This design was run with a modified .lib file in place of the original IHP SG13G2 PDK's. Gate delays, capacitances and power were changed (see the excerpt below), so these are not the results of the original IHP SG13G2. The PDK's .lef, .gds and wire RC files are unchanged.

## src/rtl/serial_subtractor_pkg.sv

```systemverilog
// Shared definitions for the bit-serial arithmetic blocks: FSM state encoding
// and the default operand width.
package serial_subtractor_pkg;

   typedef enum logic [1:0] {
      ST_IDLE  = 2'd0,
      ST_SHIFT = 2'd1,
      ST_DONE  = 2'd2
   } state_t;

   localparam int DEF_DATA_WIDTH = 8;

endpackage

```

## src/rtl/serial_subtractor_full_subtractor.sv

```systemverilog
// Single-bit full subtractor cell: a - b - borrow_in.
module full_subtractor (
   input  logic Data_A_In,
   input  logic Data_B_In,
   input  logic Borrow_In,
   output logic Difference_Out,
   output logic Borrow_Out
);

   logic w_axb;

   assign w_axb          = Data_A_In ^ Data_B_In;
   assign Difference_Out = w_axb ^ Borrow_In;
   assign Borrow_Out     = (~Data_A_In & Data_B_In) | (~w_axb & Borrow_In);

endmodule

```

## src/rtl/serial_subtractor.sv

```systemverilog
// Bit-serial unsigned subtractor: one bit per clock, LSB first, through a
// single full_subtractor cell. Start/Ready in, Valid/Ack out.
module serial_subtractor
   import serial_subtractor_pkg::*;
#(
   parameter int DATA_WIDTH = DEF_DATA_WIDTH
) (
   input  logic                  Clock_In,
   input  logic                  Reset_In,
   input  logic                  Start_In,
   output logic                  Ready_Out,
   input  logic [DATA_WIDTH-1:0] Data_A_In,
   input  logic [DATA_WIDTH-1:0] Data_B_In,
   output logic [DATA_WIDTH-1:0] Difference_Out,
   output logic                  Borrow_Out,
   output logic                  Valid_Out,
   input  logic                  Result_Ack_In
);

   localparam int CW = (DATA_WIDTH > 1) ? $clog2(DATA_WIDTH) : 1;
   localparam logic [CW-1:0] LAST_BIT = CW'(DATA_WIDTH - 1);

   state_t                r_state;
   state_t                w_next;
   logic [DATA_WIDTH-1:0] r_a;
   logic [DATA_WIDTH-1:0] r_b;
   logic [DATA_WIDTH-1:0] r_res;
   logic [DATA_WIDTH-1:0] r_diff;
   logic                  r_br;
   logic                  r_borrow;
   logic [CW-1:0]         r_cnt;
   logic                  w_d;
   logic                  w_bout;
   logic                  w_accept;
   logic                  w_last;

   full_subtractor u_cell (
      .Data_A_In      (r_a[0]),
      .Data_B_In      (r_b[0]),
      .Borrow_In      (r_br),
      .Difference_Out (w_d),
      .Borrow_Out     (w_bout)
   );

   assign w_accept = Start_In & (r_state == ST_IDLE);
   assign w_last   = (r_cnt == LAST_BIT);

   always_ff @(posedge Clock_In or posedge Reset_In) begin
      if (Reset_In) r_state <= ST_IDLE;
      else          r_state <= w_next;
   end

   always_comb begin
      w_next = r_state;
      case (r_state)
         ST_IDLE:  if (Start_In)      w_next = ST_SHIFT;
         ST_SHIFT: if (w_last)        w_next = ST_DONE;
         ST_DONE:  if (Result_Ack_In) w_next = ST_IDLE;
         default:                     w_next = ST_IDLE;
      endcase
   end

   // Datapath only moves while shifting; the output registers load solely on
   // the final bit so they hold the last result through DONE and after Ack.
   always_ff @(posedge Clock_In or posedge Reset_In) begin
      if (Reset_In) begin
         r_a      <= '0;
         r_b      <= '0;
         r_res    <= '0;
         r_br     <= 1'b0;
         r_cnt    <= '0;
         r_diff   <= '0;
         r_borrow <= 1'b0;
      end else if (w_accept) begin
         r_a   <= Data_A_In;
         r_b   <= Data_B_In;
         r_br  <= 1'b0;
         r_cnt <= '0;
      end else if (r_state == ST_SHIFT) begin
         r_a   <= r_a >> 1;
         r_b   <= r_b >> 1;
         r_br  <= w_bout;
         r_res <= {w_d, r_res[DATA_WIDTH-1:1]};
         r_cnt <= r_cnt + CW'(1);
         if (w_last) begin
            r_diff   <= {w_d, r_res[DATA_WIDTH-1:1]};
            r_borrow <= w_bout;
         end
      end
   end

   assign Ready_Out      = (r_state == ST_IDLE);
   assign Valid_Out      = (r_state == ST_DONE);
   assign Difference_Out = r_diff;
   assign Borrow_Out     = r_borrow;

endmodule
```

## config.mk

```make
export PLATFORM = ihp-sg13g2
export DESIGN_NAME = serial_subtractor
export DESIGN_NICKNAME = d
export VERILOG_FILES = /design/src/rtl/serial_subtractor_pkg.sv /design/src/rtl/serial_subtractor_full_subtractor.sv /design/src/rtl/serial_subtractor.sv
export SDC_FILE = /design/constraint.sdc
export NUM_CORES = 1
export LEC_CHECK = 0
export BUFFER_PORTS_ARGS = -buffer_cell sg13g2_buf_2
export CORE_MARGIN = 20
export CORE_UTILIZATION = 49
export CTS_CLUSTER_DIAMETER = 150
export DETAILED_ROUTE_END_ITERATION = 16
export LIB_FILES = /design/modified/sg13g2_stdcell_typ_1p20V_25C.lib
export PLACE_DENSITY = 0.79
export SLEW_MARGIN = 40
export SYNTH_ARGS = -nofsm -noshare
export SYNTH_HDL_FRONTEND = slang
export SYNTH_SLANG_ARGS = --single-unit
```

## constraint.sdc

```tcl
create_clock -name Clock_In -period 1.46 [get_ports Clock_In]
set_clock_uncertainty 0.05 [all_clocks]
set_input_delay 0.219 -clock Clock_In [delete_from_list [all_inputs] [get_ports Clock_In]]
set_output_delay 0.219 -clock Clock_In [all_outputs]
set_load 0.03 [all_outputs]
```

## ihp-sg13g2_excerpts/config.mk

```make
# Excerpt of ihp-sg13g2/config.mk
# A value set with ?= is a default, which the design's own settings replace.
export DONT_USE_CELLS += \
sg13g2_lgcp_1 \
sg13g2_sighold \
sg13g2_slgcp_1 \
sg13g2_dfrbp_2
export IO_PLACER_V ?= Metal2
export IO_PLACER_H ?= Metal3
export MIN_ROUTING_LAYER    ?= Metal2
export MAX_ROUTING_LAYER    ?= Metal5
```

## ihp-sg13g2_excerpts/tech.lef

```lef
# Excerpt of ihp-sg13g2/lef/sg13g2_tech.lef
LAYER Metal2
  TYPE ROUTING ;
  DIRECTION VERTICAL ;
  PITCH 0.48 ;
  WIDTH 0.20 ;
END Metal2
LAYER Metal3
  TYPE ROUTING ;
  DIRECTION HORIZONTAL ;
  PITCH 0.42 ;
  WIDTH 0.20 ;
END Metal3
LAYER Metal4
  TYPE ROUTING ;
  DIRECTION VERTICAL ;
  PITCH 0.48 ;
  WIDTH 0.20 ;
END Metal4
LAYER Metal5
  TYPE ROUTING ;
  DIRECTION HORIZONTAL ;
  PITCH 0.42 ;
  WIDTH 0.20 ;
END Metal5
# Excerpt of ihp-sg13g2/lef/sg13g2_stdcell.lef
SITE CoreSite
  CLASS CORE ;
  SIZE 0.48 BY 3.78 ;
END CoreSite
```

## ihp-sg13g2_excerpts/setRC.tcl

```tcl
# Excerpt of ihp-sg13g2/setRC.tcl
# kohm/um and pF/um, for estimates until the routed wires are extracted.
set_layer_rc -layer Metal2 -resistance 2.53519E-03 -capacitance 1.69121E-04
set_layer_rc -layer Metal3 -resistance 1.54329E-03 -capacitance 1.82832E-04
set_layer_rc -layer Metal4 -resistance 6.31424E-04 -capacitance 1.66454E-04
set_layer_rc -layer Metal5 -resistance 6.84051E-04 -capacitance 8.57431E-05
set_wire_rc -signal -resistance 2.07259E-03 -capacitance 1.73072E-04
set_wire_rc -clock -resistance 2.48603E-03 -capacitance 1.44812E-04
```

## ihp-sg13g2_excerpts/modified/cells.lib

```liberty
/* modified .lib: these are not the original PDK's values */
/* Excerpt of the modified library that the flow read. Cells: for some kinds of gate, the type with
   the most instances after synthesis of the first run. It also covers part of the worst setup path
   after synthesis of the first run. Delay tables are given for some arcs of that path, cut to the
   rows and columns near its slews and loads. Of an arc's conditions, only those that set its delay
   on the path are kept. Further tables are examples, with their first few index points only.
   Everything else is left out. */
/* /design/modified/sg13g2_stdcell_typ_1p20V_25C.lib (modified) */
library (sg13g2_stdcell_typ_1p20V_25C) {
  delay_model : table_lookup;
  capacitive_load_unit (1,pf);
  leakage_power_unit : "1pW";
  time_unit : "1ns";
  voltage_unit : "1V";
  input_threshold_pct_fall : 50;
  input_threshold_pct_rise : 50;
  nom_voltage : 1.2;
  output_threshold_pct_fall : 50;
  output_threshold_pct_rise : 50;
  slew_lower_threshold_pct_fall : 20;
  slew_lower_threshold_pct_rise : 20;
  slew_upper_threshold_pct_fall : 80;
  slew_upper_threshold_pct_rise : 80;
  power_lut_template (POWER_7x7ds1) {
    variable_1 : input_transition_time;
    variable_2 : total_output_net_capacitance;
  }
  lu_table_template (TIMING_DELAY_7x7ds1) {
    variable_1 : input_net_transition;
    variable_2 : total_output_net_capacitance;
  }
  power_lut_template (passive_POWER_7x1ds1) {
    variable_1 : input_transition_time;
  }
  cell (sg13g2_a22oi_1) {
    area : 10.8486;
    cell_leakage_power : 183.302;
    pin (Y) {
      direction : "output";
      function : "!((A1*A2)+(B1*B2))";
      timing () {
        related_pin : "A1";
        timing_sense : negative_unate;
        timing_type : combinational;
        cell_rise (TIMING_DELAY_7x7ds1) {
          index_1 ("0.0186, 0.0966, 0.174");
          index_2 ("0.001, 0.0234");
          values ( \
            "0.0546161, 0.187406", \
            "0.0828483, 0.221045", \
            "0.099637, 0.249045" \
          );
        }
      }
      internal_power () {
        related_pin : "B2";
        rise_power (POWER_7x7ds1) {
          index_1 ("0.0186, 0.0966");
          index_2 ("0.001, 0.0234, 0.039");
          values ( \
            "0.00276063, 0.00302131, 0.00300873", \
            "0.00247813, 0.00278008, 0.00284454" \
          );
        }
      }
    }
    pin (A1) {
      direction : "input";
      capacitance : 0.00270014;
      rise_capacitance : 0.0026801;
      fall_capacitance : 0.00272019;
    }
    pin (A2) {
      direction : "input";
      capacitance : 0.00269325;
      rise_capacitance : 0.00273794;
      fall_capacitance : 0.00264857;
    }
    pin (B1) {
      direction : "input";
      capacitance : 0.00264295;
      rise_capacitance : 0.00276229;
      fall_capacitance : 0.00252361;
    }
    pin (B2) {
      direction : "input";
      capacitance : 0.00262339;
      rise_capacitance : 0.00267855;
      fall_capacitance : 0.00256824;
    }
  }
  cell (sg13g2_and4_1) {
    area : 14.5152;
    cell_leakage_power : 264.322;
    pin (X) {
      direction : "output";
      function : "(A*B*C*D)";
      timing () {
        related_pin : "D";
        timing_sense : positive_unate;
        timing_type : combinational;
        cell_rise (TIMING_DELAY_7x7ds1) {
          index_1 ("0.0966, 0.174");
          index_2 ("0.001, 0.0234");
          values ( \
            "0.142476, 0.213221", \
            "0.159925, 0.231559" \
          );
        }
      }
    }
    pin (A) {
      direction : "input";
      capacitance : 0.00277263;
      rise_capacitance : 0.00275699;
      fall_capacitance : 0.00278827;
    }
    pin (B) {
      direction : "input";
      capacitance : 0.00292007;
      rise_capacitance : 0.0029604;
      fall_capacitance : 0.00287973;
    }
    pin (C) {
      direction : "input";
      capacitance : 0.00291469;
      rise_capacitance : 0.00296591;
      fall_capacitance : 0.00286347;
    }
    pin (D) {
      direction : "input";
      capacitance : 0.00292401;
      rise_capacitance : 0.00298627;
      fall_capacitance : 0.00286173;
    }
  }
  cell (sg13g2_buf_1) {
    area : 7.2576;
    cell_leakage_power : 125.761;
    pin (X) {
      direction : "output";
      function : "A";
      timing () {
        related_pin : "A";
        timing_sense : positive_unate;
        timing_type : combinational;
        cell_rise (TIMING_DELAY_7x7ds1) {
          index_1 ("0.0186, 0.0966");
          index_2 ("0.001, 0.0234");
          values ( \
            "0.0328026, 0.0761079", \
            "0.054763, 0.0984905" \
          );
        }
      }
    }
    pin (A) {
      direction : "input";
      capacitance : 0.0024671;
      rise_capacitance : 0.00249908;
      fall_capacitance : 0.00243511;
    }
  }
  cell (sg13g2_dfrbpq_1) {
    area : 48.9888;
    cell_leakage_power : 954.665;
    pin (Q) {
      direction : "output";
      function : "IQ";
      timing () {
        related_pin : "CLK";
        timing_sense : non_unate;
        timing_type : rising_edge;
        cell_rise (TIMING_DELAY_7x7ds1) {
          index_1 ("0.0186, 0.0966");
          index_2 ("0.001, 0.0234");
          values ( \
            "0.184448, 0.261436", \
            "0.228782, 0.306448" \
          );
        }
      }
    }
    pin (CLK) {
      direction : "input";
      capacitance : 0.00332362;
      rise_capacitance : 0.00356322;
      fall_capacitance : 0.00304408;
      internal_power () {
        rise_power (passive_POWER_7x1ds1) {
          index_1 ("0.0186, 0.0966");
          values ( \
            "0.00950025, 0.00916803" \
          );
        }
      }
    }
    pin (D) {
      direction : "input";
      capacitance : 0.00170354;
      rise_capacitance : 0.00169144;
      fall_capacitance : 0.00171566;
    }
    pin (RESET_B) {
      direction : "input";
      capacitance : 0.00610399;
      rise_capacitance : 0.00611591;
      fall_capacitance : 0.00609406;
    }
    ff (IQ,IQN) {
      clear : "RESET_B'";
      clocked_on : "CLK";
      next_state : "D";
    }
  }
  cell (sg13g2_inv_1) {
    area : 5.4432;
    cell_leakage_power : 69.3035;
    pin (Y) {
      direction : "output";
      function : "!(A)";
    }
    pin (A) {
      direction : "input";
      capacitance : 0.00295347;
      rise_capacitance : 0.00300678;
      fall_capacitance : 0.00290018;
    }
  }
  cell (sg13g2_inv_4) {
    area : 10.8864;
    pin (Y) {
      direction : "output";
      function : "!(A)";
      timing () {
        related_pin : "A";
        timing_sense : negative_unate;
        timing_type : combinational;
        cell_fall (TIMING_DELAY_7x7ds1) {
          index_1 ("0.0186, 0.0966, 0.174");
          index_2 ("0.001, 0.0936");
          values ( \
            "0.0191922, 0.0850949", \
            "0.0377368, 0.138859", \
            "0.047122, 0.17892" \
          );
        }
      }
    }
    pin (A) {
      direction : "input";
      capacitance : 0.0115577;
      rise_capacitance : 0.011765;
      fall_capacitance : 0.0113504;
    }
  }
  cell (sg13g2_mux2_1) {
    area : 18.144;
    cell_leakage_power : 500.068;
    pin (X) {
      direction : "output";
      function : "(!S*A0)+(S*A1)";
      timing () {
        related_pin : "S";
        timing_sense : negative_unate;
        timing_type : combinational;
        when : "(A0 * !A1)";
        cell_fall (TIMING_DELAY_7x7ds1) {
          index_1 ("0.0186, 0.0966");
          index_2 ("0.001, 0.0234");
          values ( \
            "0.106727, 0.157607", \
            "0.132434, 0.183258" \
          );
        }
      }
      internal_power () {
        related_pin : "S";
        rise_power (POWER_7x7ds1) {
          index_1 ("0.0186, 0.0966");
          index_2 ("0.001, 0.0234, 0.039");
          values ( \
            "0.00862293, 0.0089845, 0.00901063", \
            "0.00853616, 0.00887939, 0.00893487" \
          );
        }
      }
    }
    pin (A0) {
      direction : "input";
      capacitance : 0.00255811;
      rise_capacitance : 0.00259717;
      fall_capacitance : 0.00251903;
    }
    pin (A1) {
      direction : "input";
      capacitance : 0.00265384;
      rise_capacitance : 0.00269275;
      fall_capacitance : 0.00261493;
    }
    pin (S) {
      direction : "input";
      capacitance : 0.00464629;
      rise_capacitance : 0.00468886;
      fall_capacitance : 0.00460371;
    }
  }
  cell (sg13g2_nand2_1) {
    area : 7.2576;
    cell_leakage_power : 81.2456;
    pin (Y) {
      direction : "output";
      function : "!(A*B)";
      timing () {
        related_pin : "A";
        timing_sense : negative_unate;
        timing_type : combinational;
        cell_rise (TIMING_DELAY_7x7ds1) {
          index_1 ("0.0186, 0.0966");
          index_2 ("0.001, 0.0234");
          values ( \
            "0.0184016, 0.0703568", \
            "0.0354015, 0.104906" \
          );
        }
      }
    }
    pin (A) {
      direction : "input";
      capacitance : 0.00288593;
      rise_capacitance : 0.00292764;
      fall_capacitance : 0.00284422;
    }
    pin (B) {
      direction : "input";
      capacitance : 0.00297812;
      rise_capacitance : 0.00309603;
      fall_capacitance : 0.0028602;
    }
  }
  cell (sg13g2_nor2_1) {
    area : 7.2576;
    cell_leakage_power : 118.581;
    pin (Y) {
      direction : "output";
      function : "!(A+B)";
    }
    pin (A) {
      direction : "input";
      capacitance : 0.00310149;
      rise_capacitance : 0.00307242;
      fall_capacitance : 0.00313056;
    }
    pin (B) {
      direction : "input";
      capacitance : 0.00297744;
      rise_capacitance : 0.00305263;
      fall_capacitance : 0.00290225;
    }
  }
  cell (sg13g2_nor2_2) {
    area : 10.8864;
    pin (Y) {
      direction : "output";
      function : "!(A+B)";
      timing () {
        related_pin : "A";
        timing_sense : negative_unate;
        timing_type : combinational;
        cell_rise (TIMING_DELAY_7x7ds1) {
          index_1 ("0.0186, 0.0966");
          index_2 ("0.0234, 0.039, 0.0648");
          values ( \
            "0.0849624, 0.121248, 0.180993", \
            "0.109518, 0.146441, 0.206524" \
          );
        }
      }
    }
    pin (A) {
      direction : "input";
      capacitance : 0.00591939;
      rise_capacitance : 0.00587275;
      fall_capacitance : 0.00596602;
    }
    pin (B) {
      direction : "input";
      capacitance : 0.00571641;
      rise_capacitance : 0.00586614;
      fall_capacitance : 0.00556666;
    }
  }
  cell (sg13g2_o21ai_1) {
    area : 9.072;
    cell_leakage_power : 178.562;
    pin (Y) {
      direction : "output";
      function : "!((A1+A2)*B1)";
      timing () {
        related_pin : "A1";
        timing_sense : negative_unate;
        timing_type : combinational;
        cell_rise (TIMING_DELAY_7x7ds1) {
          index_1 ("0.0186, 0.0966, 0.174");
          index_2 ("0.001, 0.0234");
          values ( \
            "0.0481259, 0.161011", \
            "0.0686508, 0.184343", \
            "0.0819965, 0.204311" \
          );
        }
      }
    }
    pin (A1) {
      direction : "input";
      capacitance : 0.00340527;
      rise_capacitance : 0.00349882;
      fall_capacitance : 0.00331171;
    }
    pin (A2) {
      direction : "input";
      capacitance : 0.00337401;
      rise_capacitance : 0.00356282;
      fall_capacitance : 0.0031852;
    }
    pin (B1) {
      direction : "input";
      capacitance : 0.00324173;
      rise_capacitance : 0.00333262;
      fall_capacitance : 0.00315084;
    }
  }
  cell (sg13g2_xnor2_1) {
    area : 14.5152;
    cell_leakage_power : 185.029;
    pin (Y) {
      direction : "output";
      function : "!(A^B)";
      timing () {
        related_pin : "A";
        timing_sense : non_unate;
        timing_type : combinational;
        cell_rise (TIMING_DELAY_7x7ds1) {
          index_1 ("0.0186, 0.0966, 0.174");
          index_2 ("0.001, 0.0234");
          values ( \
            "0.0630995, 0.216241", \
            "0.0950478, 0.253556", \
            "0.114895, 0.285786" \
          );
        }
      }
    }
    pin (A) {
      direction : "input";
      capacitance : 0.00618397;
      rise_capacitance : 0.00622048;
      fall_capacitance : 0.00614746;
    }
    pin (B) {
      direction : "input";
      capacitance : 0.00559714;
      rise_capacitance : 0.00562057;
      fall_capacitance : 0.00557371;
    }
  }
}
```

Results with the modified .lib:
### Use of the excerpt's cells after synthesis of the first run

Instances and area
* dfrbpq_1: number 38, area of all instances 1861.6 um2
* nand2_1: number 20, area of all instances 145.2 um2
* o21ai_1: number 19, area of all instances 172.4 um2
* mux2_1: number 18, area of all instances 326.6 um2
* a22oi_1: number 18, area of all instances 195.3 um2
* buf_1: number 7, area of all instances 50.8 um2
* inv_1: number 7, area of all instances 38.1 um2
* nor2_1: number 4, area of all instances 29.0 um2
* xnor2_1: number 2, area of all instances 29.0 um2
* and4_1: number 1, area of all instances 14.5 um2
* inv_4: number 1, area of all instances 10.9 um2
* nor2_2: number 1, area of all instances 10.9 um2
* types not in the excerpt (7): number 11, area of all instances 108.9 um2
* all cells: number 147, area of all instances 2993.1 um2

### Cell delays on the worst setup path before layout of the first run

Ideal clock, no wire load.

* path kind: reg-to-reg
* clock arrival at the launching flip-flop: 0.0000 ns

Arc by arc
* dfrbpq_1: timing arc CLK -> Q, edge in and out rise -> rise, input transition 0.0000 ns, load 0.0233 pF, cell delay 0.2505 ns, output arrival 0.2505 ns
* inv_4: timing arc A -> Y, edge in and out rise -> fall, input transition 0.1214 ns, load 0.0093 pF, cell delay 0.0507 ns, output arrival 0.3011 ns
* nor2_2: timing arc A -> Y, edge in and out fall -> rise, input transition 0.0350 ns, load 0.0415 pF, cell delay 0.1324 ns, output arrival 0.4335 ns
* and4_1: timing arc D -> X, edge in and out rise -> rise, input transition 0.1499 ns, load 0.0141 pF, cell delay 0.1961 ns, output arrival 0.6297 ns
* mux2_1: timing arc S -> X, edge in and out rise -> fall, input transition 0.0694 ns, load 0.0017 pF, cell delay 0.1251 ns, output arrival 0.7548 ns

* arrival time: 0.7548 ns
* required time: 1.2683 ns
* slack: 0.5135 ns

Results with the modified .lib:
==> impl_metrics.toml, run 1 <==
[outcome]
status = "finished clean"

[pwr]
powerDensity_nw_per_um2 = 977.9
leakage_nw = 275.6
p_int_mw = 2.429
clkPwrFrac_pct = 13.9
switchingPower_uw = 948.7
power_frac_comb_pct = 27.9
fin_total_pwr_mw = 3.378
seq_power_share_pct = 58.1
p_sw_share_pct = 28.08
ir_drop_uv = 6288

[clock_network]
post_cts_resized = 0
cts_tree = "built"
postCtsSetupBuffers = 0
htree_levels = 3
insertion_delay_ns = 0.14
ctsHoldBuffers = 0
cts_buffer_depth = 2
numCtsBuffers = 9
cts_sinks = 38
path_clk_slew_ns = 0.03
cts_root_buf = "buf_4"

[synth]
yosysWarningCount = 1
yosysSeqAreaShare_pct = 62.20
synth_nets = 167
postSynthCellCount = 147
yosys.area.top_type = "dfrbpq_1"
yosysTopAreaCellShare_pct = 62.20
ys_types = 19
synth_seq_cells = 38
syn_area_per_cell_um2 = 20.37
synth.area.top_cells = "dfrbpq_1, mux2_1, a22oi_1"
netlist_area_um2 = 2994

[layout]
instances_no_fill = 195
final_cell_mix = "dfrbpq_1, buf_2, nand2_1, o21ai_1"
fillers = 294
multi_input_area_um2 = 1018
layout-drive-gt1-share_pct = 22.05
diodes = 0
final_nets = 215
area_growth_pct = 15.39
final_common_cell = "dfrbpq_1"
seq_area_um2 = 1862
final_area_um2 = 3455

[setup_path]
critPathRequiredTime_ns = 1.41
worstSetupPathType = "reg -> reg"
critPathCaptureType = "flop"
timing.rr.end = "r_cnt[2]$_DFFE_PP0P_"
reg2reg_slack_ns = 0.40
crit_start = "r_state[0]$_DFFE_PP0P_"
cp-start-kind = "flop"
max_stage_delay_ns = 0.26
critPathSlowestCell = "dfrbpq_1"
rr_worst_depth = 5
path_max_fanout = 8
r2r_start = "r_state[0]$_DFFE_PP0P_"
worstPathCellList = "buf_1, o21ai_1, buf_2, a22oi_1, inv_1"
crit_arrival_ns = 1.01

[placement]
port_buffers = 30
dp.cells = 184
dp_hpwl_um = 3823
place_congestion = 0.5263
place_area_um2 = 3313

[worst_hold_path]
min_path_type = "in -> reg"
hold_path_depth = 3
hp-start = "Data_B_In[7]"
whs_endpoint = "r_b[7]$_DFFE_PP0P_"

[timing]
finalSetupViolCount = 0
rsz0062_at_grt = "no"
worst_pin_slew_ns = 0.2725
fanout_violations = 0
post-route-period-util_pct = 72.81
fmax_mhz = 940.8
tns_ns = 0
fin_crit_ns = 1.063
finalHoldViolCount = 0
slew_headroom_pct = 89.13
report.final.slew_viol_count = 0

[grt]
grt_pass1_vias = 1252
use_metal2_pct = 13.00
grt_start_max_net_pins = 9
metal3_usage_pct = 8.210
gr-max-usage-layer = "Metal2"
antenna_found_initial = 0
grt_use_total_pct = 5.151
use_metal4_pct = 0
gr-total-overflow = 0
grt_pass1_wl_um = 7891

[floorplanning]
die_w_um = 118.2
ios = 31
initial_core_util_pct = 53.61
rows = 19
coreArea_um2 = 5585
die_y_um = 118.2
die-area_um2 = 13960
nWellTaps = 0

[routing]
drtIter0Drc = 59
via_per_inst = 6.308
wl_per_cell_um = 25.78
drtAntennaViolNets = 0
num_vias = 1230
remaining_drc_errors = 0
metal4_length_um = 90
routed_wl_um = 5028
wl_metal3_um = 2268
wl_metal2_um = 2669
firstDrtPassIters = 4

[run]
cap_violations = 0
-- final cells by class --
class,count,area share (%)
clock buffers,9,3.782
clock inverters,2,0.3151
inverters,8,1.471
multi-input cells,93,29.46
flip-flops and latches,38,53.89
repair buffers,45,11.08
-- power groups by stage --
| stage | Clock [mW] | Combinational [mW] | Sequential [mW] |
|---|---|---|---|
| after CTS | 0.483 | 0.955 | 1.97 |
| after floorplan | 0 | 0.604 | 2.02 |
| after global placement | 0 | 0.910 | 1.95 |
| final | 0.471 | 0.943 | 1.96 |
| after detailed placement | 0 | 0.947 | 1.98 |
| after global routing | 0.525 | 1.04 | 2.00 |
-- flip-flops by register name (all words and copies together), names as in the netlist --
register	cells
r_a	8
r_br	1
r_state	2
Borrow_Out	1
Difference_Out	8
r_cnt	3
r_res	7
r_b	8
-- through the flow --
step                      util [%]  hold WS (ns)  setup slack, ns
after global routing         61.86        0.1714           0.2901
after floorplan                  -        0.2310           0.4678
after CTS                    61.86        0.1691           0.4006
after detailed placement     59.32        0.2433           0.4116
after global placement       59.32        0.2399           0.4630
final                        61.86        0.1708           0.3970
-- worst max path at each step --
stage / endpoint / slack (ns) / depth (start not counted)
final: r_cnt[2]$_DFFE_PP0P_ / 0.40 / 5
after global routing: r_cnt[2]$_DFFE_PP0P_ / 0.29 / 5
after CTS: r_cnt[2]$_DFFE_PP0P_ / 0.40 / 5
after detailed placement: Difference_Out[7]$_DFFE_PP0P_ / 0.41 / 5
after global placement: Difference_Out[7]$_DFFE_PP0P_ / 0.46 / 5
after floorplan: Borrow_Out$_DFFE_PP0P_ / 0.47 / 1
-- metal layers --
metal	share of wire (%)	up-vias
Metal1	-	641
Metal2	53	573
Metal3	45	16
Metal4	1.8	0
Metal5	0	-
-- synthesized netlist by cell type --
| cell | n |
|---|---|
| nand2b_1 | 3 |
| nand3_1 | 1 |
| and2_1 | 1 |
| nand2_1 | 20 |
| buf_4 | 1 |
| o21ai_1 | 19 |
| inv_1 | 7 |
| a22oi_1 | 18 |
| xnor2_1 | 2 |
| nand4_1 | 2 |
| buf_1 | 7 |
| nor2_1 | 4 |
| inv_4 | 1 |
| a21oi_1 | 2 |
| mux2_1 | 18 |
| and4_1 | 1 |
| nor2b_1 | 1 |
| dfrbpq_1 | 38 |
| nor2_2 | 1 |
-- worst max-delay path, delay by kind of cell (launching register included) --
| kind | cells | cell delay, ns |
|---|---|---|
| flops | 1 | 0.26 |
| compound gates | 2 | 0.32 |
| buf+inv | 3 | 0.29 |
-- cell families (layout without fill, tap and decap cells) --
kind of cell    Yosys count  after routing  share of synthesized area, %
buf+inv                  16             64                         3.819
xor+xnor                  2              2                        0.9699
mux                      18             18                         10.91
flops                    38             38                         62.20
compound gates           39             39                         12.89
simple gates             34             34                         9.214
Power figures use the tool's default switching activity.
==> run 2: changes to the inputs <==
- ABC_AREA: unset -> 1
- CORE_UTILIZATION: 49 -> 55
- PLACE_DENSITY: 0.79 -> 0.84
- clock period: 1.46 -> 1 ns (I/O delays scaled with it)
Results with the modified .lib:
==> run 2 against run 1 <==
- global-route usage grew 0.37 points
- clock-buffer cell count is the same
- sequential power grew 44%
- final cell count grew 26%
- first-iteration DRC count grew 32%
- total power grew 49%
- register-to-register slack lost 0.33 ns
- critical endpoint is now r_res[1]$_DFFE_PP0P_
==> impl_metrics.toml, run 2 <==
[outcome]
status = "finished clean"

[pwr]
clkPwrFrac_pct = 13.5
powerDensity_nw_per_um2 = 1404
switchingPower_mw = 1.534
leakage_nw = 219.7
p_sw_share_pct = 30.49
power_frac_comb_pct = 30.2
ir_drop_uv = 11810
seq_power_share_pct = 56.2
p_int_mw = 3.496

[synth]
synth.area.top_cells = "dfrbpq_1, nand2_1, o21ai_1"
synth_nets = 210
yosys_most_used_dff = "dfrbpq_1"
synth_compound_area_share_pct = 6.651
synth_simple_gate_area_share_pct = 26.31
ys_types = 16
postSynthCellCount = 190
yosysTopAreaCellShare_pct = 60.93
synth_most_common_cell = "nand2_1"
yosys-top-cells-count = "nand2_1, dfrbpq_1, o21ai_1"
yosys.area.top_type = "dfrbpq_1"
synth_seq_cells = 38
muxShareOfSynthArea_pct = 0
synth_comb_area_leader = "simple AND/OR/NAND/NOR gates"
yosysWarningCount = 1
synth_xor_area_share_pct = 0
netlist_area_um2 = 3055
syn_area_per_cell_um2 = 16.08
yosysSeqAreaShare_pct = 60.93

[timing]
worst_slack_ns = 0.06286
slew_headroom_pct = 93.70
finalSetupViolCount = 0
fanout_violations = 0
report.final.slew_viol_count = 0
tns_ns = 0
fin_crit_ns = 0.9371
rsz0062_at_grt = "no"
finalHoldViolCount = 0
fmax_mhz = 1067
post-route-period-util_pct = 93.71
worst_pin_slew_ns = 0.1580

[setup_path]
critPathRequiredTime_ns = 0.94
crit_arrival_ns = 0.88
critPathCaptureType = "flop"
cp-start-kind = "flop"
rr_worst_depth = 7
worstSetupPathType = "reg -> reg"
path_max_fanout = 5

[clock_network]
insertion_delay_ns = 0.14
cts_root_buf = "buf_4"
postCtsSetupBuffers = 0
htree_levels = 3
path_clk_slew_ns = 0.03
post_cts_resized = 0
cts_tree = "built"
cts_sinks = 38
cts_buffer_depth = 2
ctsHoldBuffers = 0
numCtsBuffers = 9

[routing]
num_vias = 1313
drtAntennaViolNets = 0
drtIter0Drc = 78
remaining_drc_errors = 0
firstDrtPassIters = 4
routed_wl_um = 4727
via_per_inst = 5.359
wl_per_cell_um = 19.29

[grt]
antenna_found_initial = 0
grt_start_max_net_pins = 9
grt_pass1_wl_um = 7588
grt_use_total_pct = 5.523
gr-total-overflow = 0
grt_pass1_vias = 1309

[run]
cap_violations = 0

[floorplanning]
coreArea_um2 = 5309
rows = 19
die_y_um = 114.5
die-area_um2 = 13120
nWellTaps = 0
initial_core_util_pct = 57.55
ios = 31
die_w_um = 114.5

[layout]
instances_no_fill = 245
final_cell_mix = "nand2_1, dfrbpq_1, buf_2, o21ai_1"
area_growth_pct = 17.28
final_nets = 265
fillers = 265
layout-drive-gt1-share_pct = 21.63
final_common_cell = "nand2_1"
diodes = 0

[worst_hold_path]
min_path_type = "in -> reg"
hold_path_depth = 3

[placement]
port_buffers = 30
pre_cts_slack_ns = 0.08668
dp.cells = 234
place_congestion = 0.5152
dp_hpwl_um = 3731
-- run 2: through the flow --
stage	power (mW)	area [um^2]	util, %	hold slack [ns]
final	5.030	3583	67.50	0.1068
after global routing	5.325	3583	67.50	0.09652
after CTS	5.061	3583	67.50	0.1030
after detailed placement	4.371	3442	64.83	0.2481
after global placement	4.285	3442	64.83	0.2456
after floorplan	3.888	3057	-	0.2074
-- run 2: layer usage --
layer / wire length (um) / GRT usage, %
Metal2: 2664 / 14.34
Metal4: 64 / 0
Metal5: 0 / 0
Metal3: 1998 / 8.489
-- run 2: worst paths after layout --
kind / endpoint / from / slack, ns
min reg2reg: Difference_Out[3]$_DFFE_PP0P_ / Difference_Out[3]$_DFFE_PP0P_ / 0.26
min: r_a[7]$_DFFE_PP0P_ / Data_A_In[7] / 0.11
max in group asynchronous: r_res[7]$_DFFE_PP0P_ / Reset_In / 0.46
max: r_res[1]$_DFFE_PP0P_ / r_state[1]$_DFFE_PP0P_ / 0.06
max reg2reg: r_res[1]$_DFFE_PP0P_ / r_state[1]$_DFFE_PP0P_ / 0.06
min in group asynchronous: r_state[1]$_DFFE_PP0P_ / Reset_In / 0.25
-- run 2: cells by family (layout without fill, tap and decap cells) --
group | Yosys count | in the layout
DFF | 38 | 38
and+or+nand+nor | 103 | 103
buffers and inverters | 27 | 82
AOI/OAI and AO/OA | 22 | 22
-- run 2: layout make-up --
type                       instances  area, um^2  share of cell area (%)
timing repair buffer              50       446.3                   12.46
clock buffer                       9       130.6                   3.646
inverter                          21       127.0                   3.544
clock inverter                     2       10.89                  0.3038
sequential                        38        1862                   51.95
multi-input combinational        125        1007                   28.10
-- run 2: power by group through the flow --
stage / Sequential (mW) / Clock (mW) / Combinational, mW
finish: 2.83 / 0.680 / 1.52
global route: 2.89 / 0.752 / 1.69
CTS: 2.83 / 0.694 / 1.53
detailed placement: 2.85 / 0 / 1.53
global placement: 2.83 / 0 / 1.45
floorplan: 2.93 / 0 / 0.962
-- run 2: critical path, cell delays in order (launching register included) --
cell      delay, ns
dfrbpq_1       0.27
inv_4          0.05
nand2_2        0.05
buf_1          0.08
buf_1          0.08
buf_1          0.10
nand2_1        0.07
o21ai_1        0.04
==> run 3: changes to the inputs <==
- BUFFER_PORTS_ARGS: -buffer_cell sg13g2_buf_2 -> -buffer_cell sg13g2_buf_4
Results with the modified .lib:
==> run 3 against run 2 <==
- die area stayed put
- critical path depth stayed put
- sequential share of layout area is 2.0 points lower
- via count is 0.69% lower
- sequential cell count stayed put
- hold slack better by 0.0044 ns
- non-clock buffer count stayed put
- critical endpoint is now r_b[6]$_DFFE_PP0P_
==> impl_metrics.toml, run 3 (synthesis results as in run 2) <==
[clock_network]
cts_buffer_depth = 2
numCtsBuffers = 9
htree_levels = 3
cts_tree = "built"
cts_root_buf = "buf_4"
insertion_delay_ns = 0.14
path_clk_slew_ns = 0.03
cts_sinks = 38

[timing]
fanout_violations = 0
tns_ns = 0
fmax_mhz = 1109
fin_crit_ns = 0.9020
worst_slack_ns = 0.09800
report.final.slew_viol_count = 0
slew_headroom_pct = 93.15
rsz0062_at_grt = "no"
finalHoldViolCount = 0
finalSetupViolCount = 0
fin_hold_ws_ns = 0.1112
post-route-period-util_pct = 90.20
worst_pin_slew_ns = 0.1717

[worst_hold_path]
hp-start = "Data_B_In[7]"
hold_path_depth = 3
min_path_type = "in -> reg"
whs_endpoint = "r_b[7]$_DFFE_PP0P_"

[setup_path]
timing.rr.end = "r_b[6]$_DFFE_PP0P_"
rr_worst_depth = 7
critPathCaptureType = "flop"
worstSetupPathType = "reg -> reg"
cp-start-kind = "flop"
reg2reg_slack_ns = 0.1
critPathRequiredTime_ns = 0.95
crit_arrival_ns = 0.86
r2r_start = "r_state[1]$_DFFE_PP0P_"
path_max_fanout = 7

[routing]
firstDrtPassIters = 4
metal4_length_um = 72
drtAntennaViolNets = 0
wl_per_cell_um = 19.29
drtIter0Drc = 77
num_vias = 1304
routed_wl_um = 4725
wl_metal2_um = 2645
via_per_inst = 5.322
remaining_drc_errors = 0
wl_metal3_um = 2007

[floorplanning]
die_y_um = 114.5
ios = 31
coreArea_um2 = 5309
die-area_um2 = 13120
initial_core_util_pct = 57.55
rows = 19
die_w_um = 114.5
nWellTaps = 0

[grt]
grt_pass1_vias = 1358
antenna_found_initial = 0
grt_start_max_net_pins = 9
grt_pass1_wl_um = 8013
grt_use_total_pct = 5.734
gr-total-overflow = 0

[layout]
final_cell_mix = "nand2_1, buf_4, dfrbpq_1, o21ai_1"
final_common_cell = "nand2_1"
utilization_pct = 70.23
area_growth_pct = 22.03
final_area_um2 = 3729
final_nets = 265
instances_no_fill = 245
diodes = 0
layout-drive-gt1-share_pct = 20.82

[placement]
port_buffers = 30
place_congestion = 0.5123
dp_hpwl_um = 3807
dp.cells = 234
pre_cts_slack_ns = 0.07137
place_area_um2 = 3585

[run]
cap_violations = 0

[pwr]
leakage_nw = 207.2
powerDensity_nw_per_um2 = 1370
fin_total_pwr_mw = 5.108
ir_drop_uv = 8645

[outcome]
status = "finished clean"
## run 3: cell count changes in the layout (fill, tap and decap cells not counted)
cell,before,now
buf_2,33,1
buf_8,1,0
buf_4,10,40
dfrbpq_1,38,37
buf_1,15,18
dfrbpq_2,0,1
## run 3: layer usage
layer | vias up | GRT usage, % | part of all wire (%)
Metal4 | 0 | 0 | 1.5
Metal3 | 15 | 8.489 | 42
Metal2 | 550 | 15.32 | 56
Metal5 | - | 0 | 0
Metal1 | 739 | - | -
## run 3: worst max-delay path by stage
stage	startpoint	endpoint	slack [ns]	cells after the start
final	r_state[1]$_DFFE_PP0P_	r_b[6]$_DFFE_PP0P_	0.1	7
after global routing	r_state[0]$_DFFE_PP0P_	r_b[6]$_DFFE_PP0P_	0.02	5
after CTS	r_state[1]$_DFFE_PP0P_	r_cnt[0]$_DFFE_PP0P_	0.06	7
after detailed placement	r_state[1]$_DFFE_PP0P_	r_cnt[0]$_DFFE_PP0P_	0.07	7
after global placement	r_state[1]$_DFFE_PP0P_	r_b[4]$_DFFE_PP0P_	0.12	5
after floorplan	Reset_In	Borrow_Out$_DFFE_PP0P_	0.08	1
## run 3: power breakdown
| group | internal, mW | switching [mW] | total (mW) |
|---|---|---|---|
| registers | 2.59 | 0.243 | 2.83 |
| logic | 0.665 | 0.931 | 1.60 |
| clock network | 0.322 | 0.358 | 0.679 |
| total | 3.58 | 1.53 | 5.11 |
## run 3: worst max-delay path, cell delays in order (launching register included)
cell and delay, ns:
dfrbpq_2 0.25, inv_4 0.04, nand2_2 0.05, inv_2 0.08, nor2_2 0.11, buf_1 0.11
nand2_1 0.05, nand3_1 0.03
## run 3: area by class of cell
| class | count | area, um^2 |
|---|---|---|
| clock inverters | 2 | 10.89 |
| clock buffers | 9 | 130.6 |
| repair buffers | 50 | 589.7 |
| inverters | 21 | 127.0 |
| flip-flops and latches | 38 | 1863 |
| fillers | 261 | 1580 |
| multi-input cells | 125 | 1007 |
## run 3: timing repair
item,in CTS,in global routing
hold buffers,0,0
setup endpoints to repair,0,5
setup buffers,0,0
resized for setup,0,1
